**config.mk**
```make
export PLATFORM = ihp-sg13g2
export DESIGN_NAME = i2s_master_ctrl
export DESIGN_NICKNAME = d
export VERILOG_FILES = /design/src/rtl/i2s_master_ctrl.sv
export SDC_FILE = /design/constraint.sdc
export NUM_CORES = 1
export LEC_CHECK = 0
export ABC_AREA = 1
export BUFFER_PORTS_ARGS = -buffer_cell sg13g2_buf_4
export CAP_MARGIN = 10
export CORE_UTILIZATION = 31
export DETAILED_ROUTE_END_ITERATION = 7
export HOLD_SLACK_MARGIN = 0.06
export PLACE_DENSITY = 0.49
export SKIP_LAST_GASP = 1
export SLEW_MARGIN = 20
export SYNTH_ARGS = -nofsm -noshare
export SYNTH_HDL_FRONTEND = slang
export SYNTH_SLANG_ARGS = --single-unit
```
**constraint.sdc**
```tcl
create_clock -name clk_i -period 1.55 [get_ports clk_i]
set_input_delay 0.31 -clock clk_i [delete_from_list [all_inputs] [get_ports clk_i]]
set_output_delay 0.31 -clock clk_i [all_outputs]
set_load 0.01 [all_outputs]
```
**src/rtl/i2s_master_ctrl.sv**
```systemverilog
// Master-mode I2S bus sequencer: derives SCLK/WS from the system clock and
// provides clk-domain bit-edge, slot and frame strobes for rx/tx shift logic.
// Start/stop happen on frame boundaries; divider changes apply only at frame start.
module i2s_master_ctrl #(
    parameter int unsigned WIDTH = 16,
    parameter int unsigned DIV_W = 8
) (
    input  logic                       clk_i,
    input  logic                       rst_ni,
    input  logic                       en_i,
    input  logic [DIV_W-1:0]           div_i,
    output logic                       sclk_o,
    output logic                       ws_o,
    output logic                       sclkRise_o,
    output logic                       sclkFall_o,
    output logic [$clog2(2*WIDTH)-1:0] slot_o,
    output logic                       frameStart_o,
    output logic                       busy_o
);

    localparam int unsigned SlotW = $clog2(2*WIDTH);
    localparam logic [SlotW-1:0] SlotLast = SlotW'(2*WIDTH-1);
    localparam logic [SlotW-1:0] SlotWsHi = SlotW'(WIDTH-1);

    typedef enum logic [1:0] {StIdle, StRun, StDrain} state_e;

    state_e             state_q, state_d;
    logic [DIV_W-1:0]   cnt_q, cnt_d;
    logic [DIV_W-1:0]   div_lat_q, div_lat_d;
    logic               sclk_q, sclk_d;
    logic               ws_q, ws_d;
    logic               rise_q, rise_d;
    logic               fall_q, fall_d;
    logic               fs_q, fs_d;
    logic               busy_q, busy_d;
    logic [SlotW-1:0]   slot_q, slot_d;
    logic [SlotW-1:0]   slot_nxt;

    // Next-state: sequencing, half-period counter, SCLK/WS generation and strobes.
    always_comb begin
        state_d   = state_q;
        cnt_d     = cnt_q;
        div_lat_d = div_lat_q;
        sclk_d    = sclk_q;
        ws_d      = ws_q;
        slot_d    = slot_q;
        rise_d    = 1'b0;
        fall_d    = 1'b0;
        fs_d      = 1'b0;
        slot_nxt  = (slot_q == SlotLast) ? '0 : slot_q + 1'b1;

        unique case (state_q)
            StIdle: begin
                if (en_i) begin
                    state_d   = StRun;
                    div_lat_d = div_i;
                    cnt_d     = '0;
                end
            end
            StRun, StDrain: begin
                if (state_q == StRun && !en_i) begin
                    state_d = StDrain;
                end else if (state_q == StDrain && en_i) begin
                    state_d = StRun;
                end

                if (cnt_q == div_lat_q) begin
                    cnt_d = '0;
                    if (!sclk_q) begin
                        sclk_d = 1'b1;
                        rise_d = 1'b1;
                    end else begin
                        sclk_d = 1'b0;
                        fall_d = 1'b1;
                        if (slot_q == SlotLast && state_q == StDrain && !en_i) begin
                            // Stop edge: SCLK parks low, slot holds, no frame start.
                            state_d = StIdle;
                            ws_d    = 1'b0;
                        end else begin
                            slot_d = slot_nxt;
                            if (slot_nxt == '0) begin
                                fs_d      = 1'b1;
                                div_lat_d = div_i;
                            end
                            // WS changes one bit ahead of the channel it selects.
                            if (slot_nxt == SlotWsHi) begin
                                ws_d = 1'b1;
                            end else if (slot_nxt == SlotLast) begin
                                ws_d = 1'b0;
                            end
                        end
                    end
                end else begin
                    cnt_d = cnt_q + 1'b1;
                end
            end
            default: state_d = StIdle;
        endcase

        busy_d = (state_d != StIdle);
    end

    // State and output registers; async reset aborts any frame in progress.
    always_ff @(posedge clk_i or negedge rst_ni) begin
        if (!rst_ni) begin
            state_q   <= StIdle;
            cnt_q     <= '0;
            div_lat_q <= '0;
            sclk_q    <= 1'b0;
            ws_q      <= 1'b0;
            rise_q    <= 1'b0;
            fall_q    <= 1'b0;
            fs_q      <= 1'b0;
            busy_q    <= 1'b0;
            slot_q    <= SlotLast;
        end else begin
            state_q   <= state_d;
            cnt_q     <= cnt_d;
            div_lat_q <= div_lat_d;
            sclk_q    <= sclk_d;
            ws_q      <= ws_d;
            rise_q    <= rise_d;
            fall_q    <= fall_d;
            fs_q      <= fs_d;
            busy_q    <= busy_d;
            slot_q    <= slot_d;
        end
    end

    assign sclk_o       = sclk_q;
    assign ws_o         = ws_q;
    assign sclkRise_o   = rise_q;
    assign sclkFall_o   = fall_q;
    assign slot_o       = slot_q;
    assign frameStart_o = fs_q;
    assign busy_o       = busy_q;

endmodule

```
==> key figures, run 1 <==
Critical path
  • Worst-path maximum fanout: 8
  • R2r startpoint: cnt_q[6]$_DFFE_PN0P_
  • Setup crit end kind: flop
  • Kind of critical path: reg2reg
  • Critical Path Source: cnt_q[6]$_DFFE_PN0P_
  • CP Launch Type: flop
  • Worst EP arrival: 1.43 ns
  • Worst endpoint required time: 1.66 ns

Clock tree
  • Post-CTS sizing: 0
  • Clk sinks: 29
  • Post-CTS Setup Bufs: 0
  • Clock Latency Late Sink: 0.22 ns
  • CTS root buf: buf_4
  • H-Tree Depth: 3
  • CTS Buf Count: 9
  • TritonCTS clock tree: built
  • Hold Buf Count CTS: 0
  • Clock Pin Slew Worst Setup and Hold Paths: 0.04 ns
  • Max clock buf depth: 2

STA
  • Fin. Hold Viols: 0
  • Minimum clock period: 1.33 ns
  • Final setup TNS: 0 ns
  • Worst-Margin Slew: 0.317 ns
  • Period utilization: 0.856
  • Fmax achieved: 753 MHz
  • Final count of pins violating max slew: 0
  • RSZ-0062 raised after global routing: no
  • Final setup viols: 0
  • Final setup margin: 0.223 ns
  • Max-fanout violation count: 0
  • Slew margin rel.: 0.873
  • Worst Skew: 0.00425 ns

Floorplan
  • Rows: 23
  • Die W: 126 um
  • Initial Util: 0.326
  • # IOs: 22
  • Tapcell Cnt: 0
  • Placeable Area: 0.00785 mm^2
  • Die Footprint: 0.0158 mm^2
  • Die Y: 126 um

Synth
  • Mapped Cells: 154
  • Distinct cells, synth: 20
  • Syn. warnings: 1
  • Post-synth top area cell: dfrbpq_1
  • Ranking of synthesized cells by area: dfrbpq_1, nand3_1, nand2_1
  • Top-area cell type share of the netlist area: 0.556
  • Syn_nets: 165
  • Mean post-synth cell area: 16.6 um^2
  • Sequential element share of the synthesized area: 0.556
  • Synth Register Bits: 29
  • Post-Syn Area: 0.00256 mm^2

Route
  • Via count of the routed design: 1128
  • Post-DRT Antenna Nets: 0
  • Drt wl/cell: 22.8 um
  • Vias per cell: 5.91
  • Drt first pass iters: 5
  • Final WL: 4.35 mm
  • Initial DRC Count: 63
  • Remaining DRCs: 0

Run
  • Max Cap Viol: 0

Power and ir drop
  • Pwr dens: 766 mW/mm^2
  • Leak pwr: 313 nW
  • Peak supply drop: 4390 uV

Place
  • Placed cell area: 0.00286 mm^2
  • DP HPWL: 3.39 mm
  • Final RePlAce weighted congestion: 0.467
  • Dpl ws: 0.215 ns
  • Placed Instances: 179
  • IO buf count: 21

Global route
  • Initial antenna violation count: 0
  • Total gr overflow: 0
  • Vias in the first global route: 1229
  • All-Layer GR Usage: 0.0434
  • Global-route wire length before repair: 7.26 mm
  • Largest net degree at the start of global routing: 9

Finish
  • Ant. Diodes: 0
  • Final #Nets: 201
  • Share of layout cells above drive strength 1: 0.199
  • Area Growth Syn to Fin: 17.8%
  • Final non-filler cell total: 191
  • Final instance area: 0.00301 mm^2

Min path
  • Worst hold path class: in2reg
  • Hold_sp: en_i

Run status
  • Status: finished clean
-- routing by layer --
layer | wire (um) | global-route usage | vias to the layer above
Metal5 | 12 | 0 | -
Metal4 | 58 | 0 | 3
Metal3 | 1980 | 0.0683 | 13
Metal2 | 2300 | 0.111 | 512
Metal1 | - | - | 600
-- cell usage after synthesis --
cell,number
dfrbpq_1,29
nand2_1,26
nand3_1,25
xnor2_1,13
nor2_1,11
inv_1,9
o21ai_1,8
nor2b_1,6
nor3_1,6
a21oi_1,5
inv_2,3
nand2b_1,3
nor2_2,3
and3_1,1
buf_2,1
buf_4,1
buf_8,1
nand2_2,1
nor2b_2,1
nor4_1,1
-- cell families (layout without fill, tap and decap cells) --
| group | after synthesis | in the layout | synth area share |
|---|---|---|---|
| buf+inv | 15 | 52 | 0.0461 |
| compound gates | 13 | 13 | 0.0461 |
| simple gates | 84 | 84 | 0.278 |
| xor+xnor | 13 | 13 | 0.0738 |
| flops | 29 | 29 | 0.556 |
-- through the flow --
step | total power, W | hold slack [ns] | util
6_report | 0.00231 | 0.251 | 0.384
3_3_place_gp | 0.00193 | 0.289 | 0.365
2_1_floorplan | 0.00174 | 0.281 | -
5_1_grt | 0.00246 | 0.234 | 0.384
3_5_place_dp | 0.00193 | 0.285 | 0.365
4_1_cts | 0.00234 | 0.242 | 0.384
-- state kept, by name, indices dropped and copies added (netlist names) --
signal and flops:
cnt_q 8, div_lat_q 8, slot_o 5, state_q 2, busy_o 1, frameStart_o 1, sclkFall_o 1, sclkRise_o 1
sclk_o 1, ws_o 1
-- cell usage in the layout, fill, tap and decap left out --
cell,count
xnor2_1,13
nor4_1,1
inv_1,12
and3_1,1
o21ai_1,8
buf_1,7
nand2_1,26
nor3_1,6
dfrbpq_1,29
inv_2,3
nand2_2,1
nor2_2,3
buf_4,30
nor2b_1,6
nor2_1,11
nand2b_1,3
a21oi_1,5
nor2b_2,1
nand3_1,25
-- power by group --
part / total [W] / switching [W] / internal, W
clock: 0.000400 / 0.000182 / 0.000217
sequential: 0.00138 / 0.000106 / 0.00128
combinational: 0.000527 / 0.000257 / 0.000270
-- worst paths after layout --
path | endpoint | slack [ns] | cells after the start
max reg2reg | div_lat_q[6]$_DFFE_PN0P_ | 0.22 | 8
min reg2reg | ws_o$_DFFE_PN0P_ | 0.29 | 2
min in group asynchronous | slot_o[3]$_DFFE_PN1P_ | 0.29 | 1
max | div_lat_q[6]$_DFFE_PN0P_ | 0.22 | 8
min | state_q[0]$_DFF_PN0_ | 0.25 | 3
max in group asynchronous | cnt_q[7]$_DFFE_PN0P_ | 0.95 | 2
-- layout make-up --
class | instances | area (um^2)
fillers | 521 | 4830
multi-input cells | 110 | 1020
flip-flops and latches | 29 | 1420
clock inverters | 3 | 16.3
repair buffers | 28 | 356
clock buffers | 9 | 131
inverters | 12 | 70.8
-- critical path: stages (launching register included) --
cell and delay [ns]:
dfrbpq_1 0.23, xnor2_1 0.12, nand2_1 0.05, nor2_1 0.08, nand3_1 0.14, nor2b_2 0.14, nand3_1 0.28, nand3_1 0.10
nand2_1 0.06
No activity file was read; power rests on OpenSTA's default activity.
==> run 2: changes to the inputs <==
SETUP_SLACK_MARGIN = 0.3   (was not set)
==> run 2 against run 1 <==
Against the previous run: sequential cell count did not move; critical path type unchanged; register-to-register slack improved by 0.14 ns; global-route usage barely moved; final area rose by 4.9%; critical path depth did not move; largest power group unchanged; non-clock buffer count rose by 13; power rose by 4.3%; largest cell class unchanged.
==> key figures, run 2 (synthesis results as in run 1) <==
Run status
  • Status: finished clean

Clock tree
  • Hold Buf Count CTS: 0 (unchanged)
  • Clk sinks: 29 (unchanged)
  • TritonCTS clock tree: built
  • Clock Latency Late Sink: 0.23 ns (about the same)
  • Max clock buf depth: 2 (unchanged)
  • CTS root buf: buf_4
  • CTS Buf Count: 9 (unchanged)
  • H-Tree Depth: 3 (unchanged)
  • Clock Pin Slew Worst Setup and Hold Paths: 0.04 ns (about the same)

Floorplan
  • Die Footprint: 0.0158 mm^2 (unchanged)
  • Die W: 126 um (unchanged)
  • Die Y: 126 um (unchanged)
  • Rows: 23 (unchanged)
  • Initial Util: 0.326 (unchanged)
  • Tapcell Cnt: 0 (unchanged)
  • # IOs: 22 (unchanged)
  • Placeable Area: 0.00785 mm^2 (unchanged)

STA
  • Final setup TNS: 0 ns (unchanged)
  • Final count of pins violating max slew: 0 (unchanged)
  • Final setup viols: 0 (unchanged)
  • Fin. Hold Viols: 0 (unchanged)
  • RSZ-0062 raised after global routing: yes
  • Fmax achieved: 839 MHz (+11%)
  • WHS: 0.248 ns (-0.00293 ns)
  • Worst-Margin Slew: 0.318 ns (+0.000219 ns)
  • Worst Skew: 0.00560 ns (+0.00135 ns)
  • Period utilization: 0.769 (-0.0875)
  • Minimum clock period: 1.19 ns (-0.136 ns)
  • Slew margin rel.: 0.873 (about the same)
  • Max-fanout violation count: 0 (unchanged)

Finish
  • Area of the multi-input gates: 0.00104 mm^2 (+2.5%)
  • Register cell area after layout: 0.00144 mm^2 (+1.4%)
  • Ant. Diodes: 0 (unchanged)
  • Filler Cells Inserted: 519 (-0.38%)
  • Final #Nets: 214 (+6.5%)
  • Most frequent cells in the layout: buf_4, nand3_1, nand2_1
  • Area Growth Syn to Fin: 23.6%
  • Share of layout cells above drive strength 1: 0.284 (+0.0854)
  • Commonest non-fill, non-tap cell in the layout: buf_4

Critical path
  • Worst endpoint required time: 1.65 ns (about the same)
  • Worst-path maximum fanout: 7 (-1)
  • Worst EP arrival: 1.29 ns (-0.14 ns)
  • CP Launch Type: flop
  • Setup crit end kind: flop
  • Kind of critical path: reg2reg

Global route
  • Total gr overflow: 0 (unchanged)
  • All-Layer GR Usage: 0.0436 (+0.000195)
  • Vias in the first global route: 1231 (+0.16%)
  • Largest net degree at the start of global routing: 9 (unchanged)
  • Global-route wire length before repair: 7.29 mm (+0.40%)
  • Initial antenna violation count: 0 (unchanged)

Route
  • Final WL: 4.58 mm (+5.4%)
  • Vias per cell: 5.77 (-2.2%)
  • Drt first pass iters: 4 (-1)
  • Remaining DRCs: 0 (unchanged)
  • Post-DRT Antenna Nets: 0 (unchanged)
  • Via count of the routed design: 1178 (+4.4%)
  • Initial DRC Count: 40 (-37%)
  • Drt wl/cell: 22.5 um (-1.4%)

Place
  • IO buf count: 21 (unchanged)
  • DP HPWL: 3.39 mm (unchanged)
  • Final RePlAce weighted congestion: 0.467 (unchanged)

Power and ir drop
  • Peak supply drop: 4330 uV (-1.3%)
  • Total chip power: 0.00241 W (+4.3%)
  • Pwr dens: 762 mW/mm^2 (-0.61%)
  • Leak pwr: 306 nW (-2.5%)

Run
  • Max Cap Viol: 0 (unchanged)

Min path
  • Worst hold path class: in2reg
run 2: worst max-delay path, cell delays in order (launching register included):
cell and delay, ns:
dfrbpq_1 0.22, xnor2_1 0.11, nand2_1 0.07, nor2_2 0.07
nand3_1 0.13, nor2b_2 0.12, nand2_2 0.15, o21ai_1 0.12
nand2_1 0.08
run 2: report_power, final:
| part | internal, W | switching, W | total [W] |
|---|---|---|---|
| clock network | 0.000217 | 0.000188 | 0.000406 |
| logic | 0.000312 | 0.000297 | 0.000609 |
| registers | 0.00129 | 0.0000997 | 0.00139 |
run 2: path summary, 6_finish.rpt:
check	start	end	slack, ns	depth (start not counted)
setup / recovery	cnt_q[5]$_DFFE_PN0P_	slot_o[1]$_DFFE_PN1P_	0.36	8
min in group asynchronous	rst_ni	slot_o[3]$_DFFE_PN1P_	0.29	1
setup reg to reg	cnt_q[5]$_DFFE_PN0P_	slot_o[1]$_DFFE_PN1P_	0.36	8
max in group asynchronous	rst_ni	cnt_q[6]$_DFFE_PN0P_	0.96	2
hold / removal	en_i	state_q[0]$_DFF_PN0_	0.25	3
hold reg to reg	ws_o$_DFFE_PN0P_	ws_o$_DFFE_PN0P_	0.29	2
run 2: area by class of cell:
cell class / instances / share of cell area
Timing Repair Buffer: 41 / 0.145
Inverter: 12 / 0.0224
Sequential cell: 29 / 0.456
Multi-Input combinational cell: 110 / 0.330
Clock buffer: 9 / 0.0413
Clock inverter: 3 / 0.00517
run 2: what timing repair did:
action,4_1_cts,5_1_grt
endpoints found under the setup margin,8,21
cloned,0,0
pin swaps,3,16
setup buffers,3,10
resized for setup,0,19
run 2: stage by stage:
stage          worst slack (ns)  instance area (um^2)   util  cells
2_1_floorplan             0.468                  2560      -    154
3_3_place_gp              0.256                  2860  0.365    179
3_5_place_dp              0.215                  2860  0.365    179
4_1_cts                   0.301                  3040  0.388    194
5_1_grt                   0.268                  3160  0.403    204
6_report                  0.358                  3160  0.403    204
run 2: routing by layer:
| layer | share of wire | wire length, um | GRT usage | vias to the layer above |
|---|---|---|---|---|
| Metal1 | - | - | - | 625 |
| Metal2 | 0.54 | 2480 | 0.111 | 547 |
| Metal3 | 0.45 | 2070 | 0.0685 | 6 |
| Metal5 | 0 | 0 | 0 | - |
| Metal4 | 0.0061 | 28 | 0 | 0 |
==> run 3: changes to the inputs <==
PLACE_DENSITY = 0.51   (was 0.49)
clock period = 1 ns   (was 1.55 ns; I/O delays follow)
==> run 3 against run 2 <==
Against the previous run: the run now ends with setup timing unresolved; die area unchanged; final area grew 21%; worst setup slack got worse by 0.49 ns; clock power increased by 66%; combinational power rose by 140%; count of clock-buffer cells in the layout up 3; sequential power up 55%; critical endpoint is now div_lat_q[2]$_DFFE_PN0P_; largest power group unchanged.
==> key figures, run 3 (synthesis results as in run 1) <==
Power and ir drop
  • Internal power: 0.00324 W (+78%)
  • Pwr dens: 1130 mW/mm^2 (+49%)
  • Sequential share of power: 0.499 (-0.079)
  • Peak supply drop: 13900 uV (+220%)
  • Leak pwr: 275 nW (-10%)
  • P_sw: 0.00109 W (+85%)
  • Total chip power: 0.00433 W (+80%)
  • Clock network fraction of design power: 0.156 (-0.013)
  • Combinational Power Share: 0.345 (+0.092)
  • Net Sw Frac: 0.251 (+0.00765)

Global route
  • Vias in the first global route: 1376 (+12%)
  • Initial antenna violation count: 0 (unchanged)
  • All-Layer GR Usage: 0.0496 (+0.00597)
  • Largest net degree at the start of global routing: 9 (unchanged)
  • Total gr overflow: 0 (unchanged)
  • Global-route wire length before repair: 8.38 mm (+15%)

Place
  • Placed Instances: 224 (+25%)
  • Placed cell area: 0.00325 mm^2 (+13%)
  • Final RePlAce weighted congestion: 0.480 (+2.6%)
  • IO buf count: 21 (unchanged)
  • DP HPWL: 3.67 mm (+8.3%)

Run
  • Max Cap Viol: 0 (unchanged)

Finish
  • Most frequent cells in the layout: buf_1, nand3_1, buf_4
  • Commonest non-fill, non-tap cell in the layout: buf_1
  • Final instance area: 0.00382 mm^2 (+21%)
  • Ant. Diodes: 0 (unchanged)
  • Area Growth Syn to Fin: 49.5%
  • Final non-filler cell total: 262 (+28%)
  • Final #Nets: 269 (+26%)
  • Share of layout cells above drive strength 1: 0.355 (+0.0706)
  • Layout Utilization: 0.487 (+0.0844)

Route
  • Drt first pass iters: 4 (unchanged)
  • Final WL: 5.30 mm (+16%)
  • Remaining DRCs: 0 (unchanged)
  • Vias per cell: 5.07 (-12%)
  • Drt wl/cell: 20.2 um (-10%)
  • Post-DRT Antenna Nets: 0 (unchanged)
  • Via count of the routed design: 1329 (+13%)
  • Initial DRC Count: 80 (+100%)

Floorplan
  • Placeable Area: 0.00785 mm^2 (unchanged)
  • Initial Util: 0.326 (unchanged)
  • Tapcell Cnt: 0 (unchanged)
  • Die W: 126 um (unchanged)
  • Rows: 23 (unchanged)
  • Die Y: 126 um (unchanged)
  • # IOs: 22 (unchanged)
  • Die Footprint: 0.0158 mm^2 (unchanged)

Critical path
  • Worst EP arrival: 1.23 ns (-0.06 ns)
  • CP Launch Type: flop
  • Worst-path maximum fanout: 8 (+1)
  • Slowest CP cell: dfrbpq_2
  • Crit path cell chain: nor2_2 -> nand3_1 -> nor2_2 -> nand3_1 -> nor2_2 -> inv_2 -> buf_1 -> nand3_1 -> nand2_1
  • Setup crit end kind: flop
  • Worst endpoint required time: 1.10 ns (-0.55 ns)
  • CP max stage delay: 0.19 ns (-0.03 ns)
  • Kind of critical path: reg2reg

Clock tree
  • Max clock buf depth: 2 (unchanged)
  • CTS root buf: buf_4
  • H-Tree Depth: 3 (unchanged)
  • CTS Buf Count: 9 (unchanged)
  • Clk sinks: 29 (unchanged)
  • TritonCTS clock tree: built
  • Clock Latency Late Sink: 0.22 ns (about the same)
  • Clock Pin Slew Worst Setup and Hold Paths: 0.04 ns (about the same)

STA
  • Final setup viols: 18 (+18)
  • RSZ-0062 raised after global routing: yes
  • Minimum clock period: 1.13 ns (-0.0649 ns)
  • Fin. Hold Viols: 0 (unchanged)
  • WHS: 0.149 ns (-0.0994 ns)
  • Fmax achieved: 888 MHz (+5.8%)
  • Final setup margin: -0.127 ns (-0.485 ns)
  • Worst Skew: 0.00471 ns (-0.000889 ns)
  • Final count of pins violating max slew: 0 (unchanged)
  • Slew margin rel.: 0.903 (+0.0299)
  • Worst-Margin Slew: 0.243 ns (-0.0751 ns)
  • Period utilization: 1.13 (+0.358)
  • Max-fanout violation count: 0 (unchanged)

Min path
  • Worst hold path class: in2reg

Run status
  • Status: finished, violations left
  • Failing checks: setup timing
[run 3: changes by cell type in the layout (fill, tap and decap cells not counted), moves of 3 or more]
| cell | previous run | this run |
|---|---|---|
| buf_1 | 18 | 62 |
| buf_2 | 1 | 10 |
| buf_4 | 31 | 24 |
| buf_8 | 0 | 12 |
| dfrbpq_1 | 18 | 11 |
| dfrbpq_2 | 11 | 18 |
| inv_1 | 12 | 8 |
| inv_4 | 0 | 3 |
| nand2_1 | 23 | 20 |
| nand2_2 | 4 | 7 |
| nor3_1 | 6 | 3 |
| nor3_2 | 0 | 3 |
[run 3: stage by stage]
stage / setup WS [ns] / setup TNS [ns]
after floorplan: -0.0671 / -0.832
after global placement: -0.140 / -1.48
after detailed placement: -0.137 / -1.73
after CTS: -0.117 / -1.53
after global routing: -0.271 / -4.55
final: -0.127 / -1.77
[run 3: worst paths after layout]
check                                          from                       end  slack (ns)  cells past startpoint
hold / removal                                 en_i      state_q[0]$_DFF_PN0_        0.15                      3
max in group asynchronous                    rst_ni  div_lat_q[1]$_DFFE_PN0P_        0.59                      2
hold reg to reg            div_lat_q[0]$_DFFE_PN0P_  div_lat_q[0]$_DFFE_PN0P_        0.36                      3
setup / recovery              slot_o[0]$_DFFE_PN1P_  div_lat_q[2]$_DFFE_PN0P_       -0.13                      9
min in group asynchronous                    rst_ni      cnt_q[2]$_DFFE_PN0P_        0.19                      1
setup reg to reg              slot_o[0]$_DFFE_PN1P_  div_lat_q[2]$_DFFE_PN0P_       -0.13                      9
[run 3: per-layer routing]
metal	wire [um]	track usage	vias to the layer above
Metal5	0	0	-
Metal4	133	0	0
Metal3	2240	0.0759	18
Metal2	2930	0.129	574
Metal1	-	-	737
[run 3: worst max-delay path: cells and delay by family (launching register included)]
family                 cells  cell delay [ns]
DFF                        1             0.19
and+or+nand+nor            7             0.62
buffers and inverters      2             0.19
[run 3: area by class of cell]
type,count,area (um^2)
fill,482,4020
clock buffer,12,152
multi-input combinational,110,1090
inverter,12,88.9
clock inverter,3,16.3
timing repair buffer,96,1020
sequential,29,1450
[run 3: power groups by stage]
stage / clock network, W / logic (W) / registers (W)
after detailed placement: 0 / 0.00112 / 0.00214
after floorplan: 0 / 0.000619 / 0.00213
after CTS: 0.000701 / 0.00136 / 0.00215
after global placement: 0 / 0.00111 / 0.00213
final: 0.000675 / 0.00149 / 0.00216
after global routing: 0.000766 / 0.00163 / 0.00219
[run 3: timing repair]
action                     4_1_cts  5_1_grt
resized for setup               39       12
setup endpoints to repair       36       39
pin swaps                       22        3
setup buffers                   15        8
hold buffers                     0        0
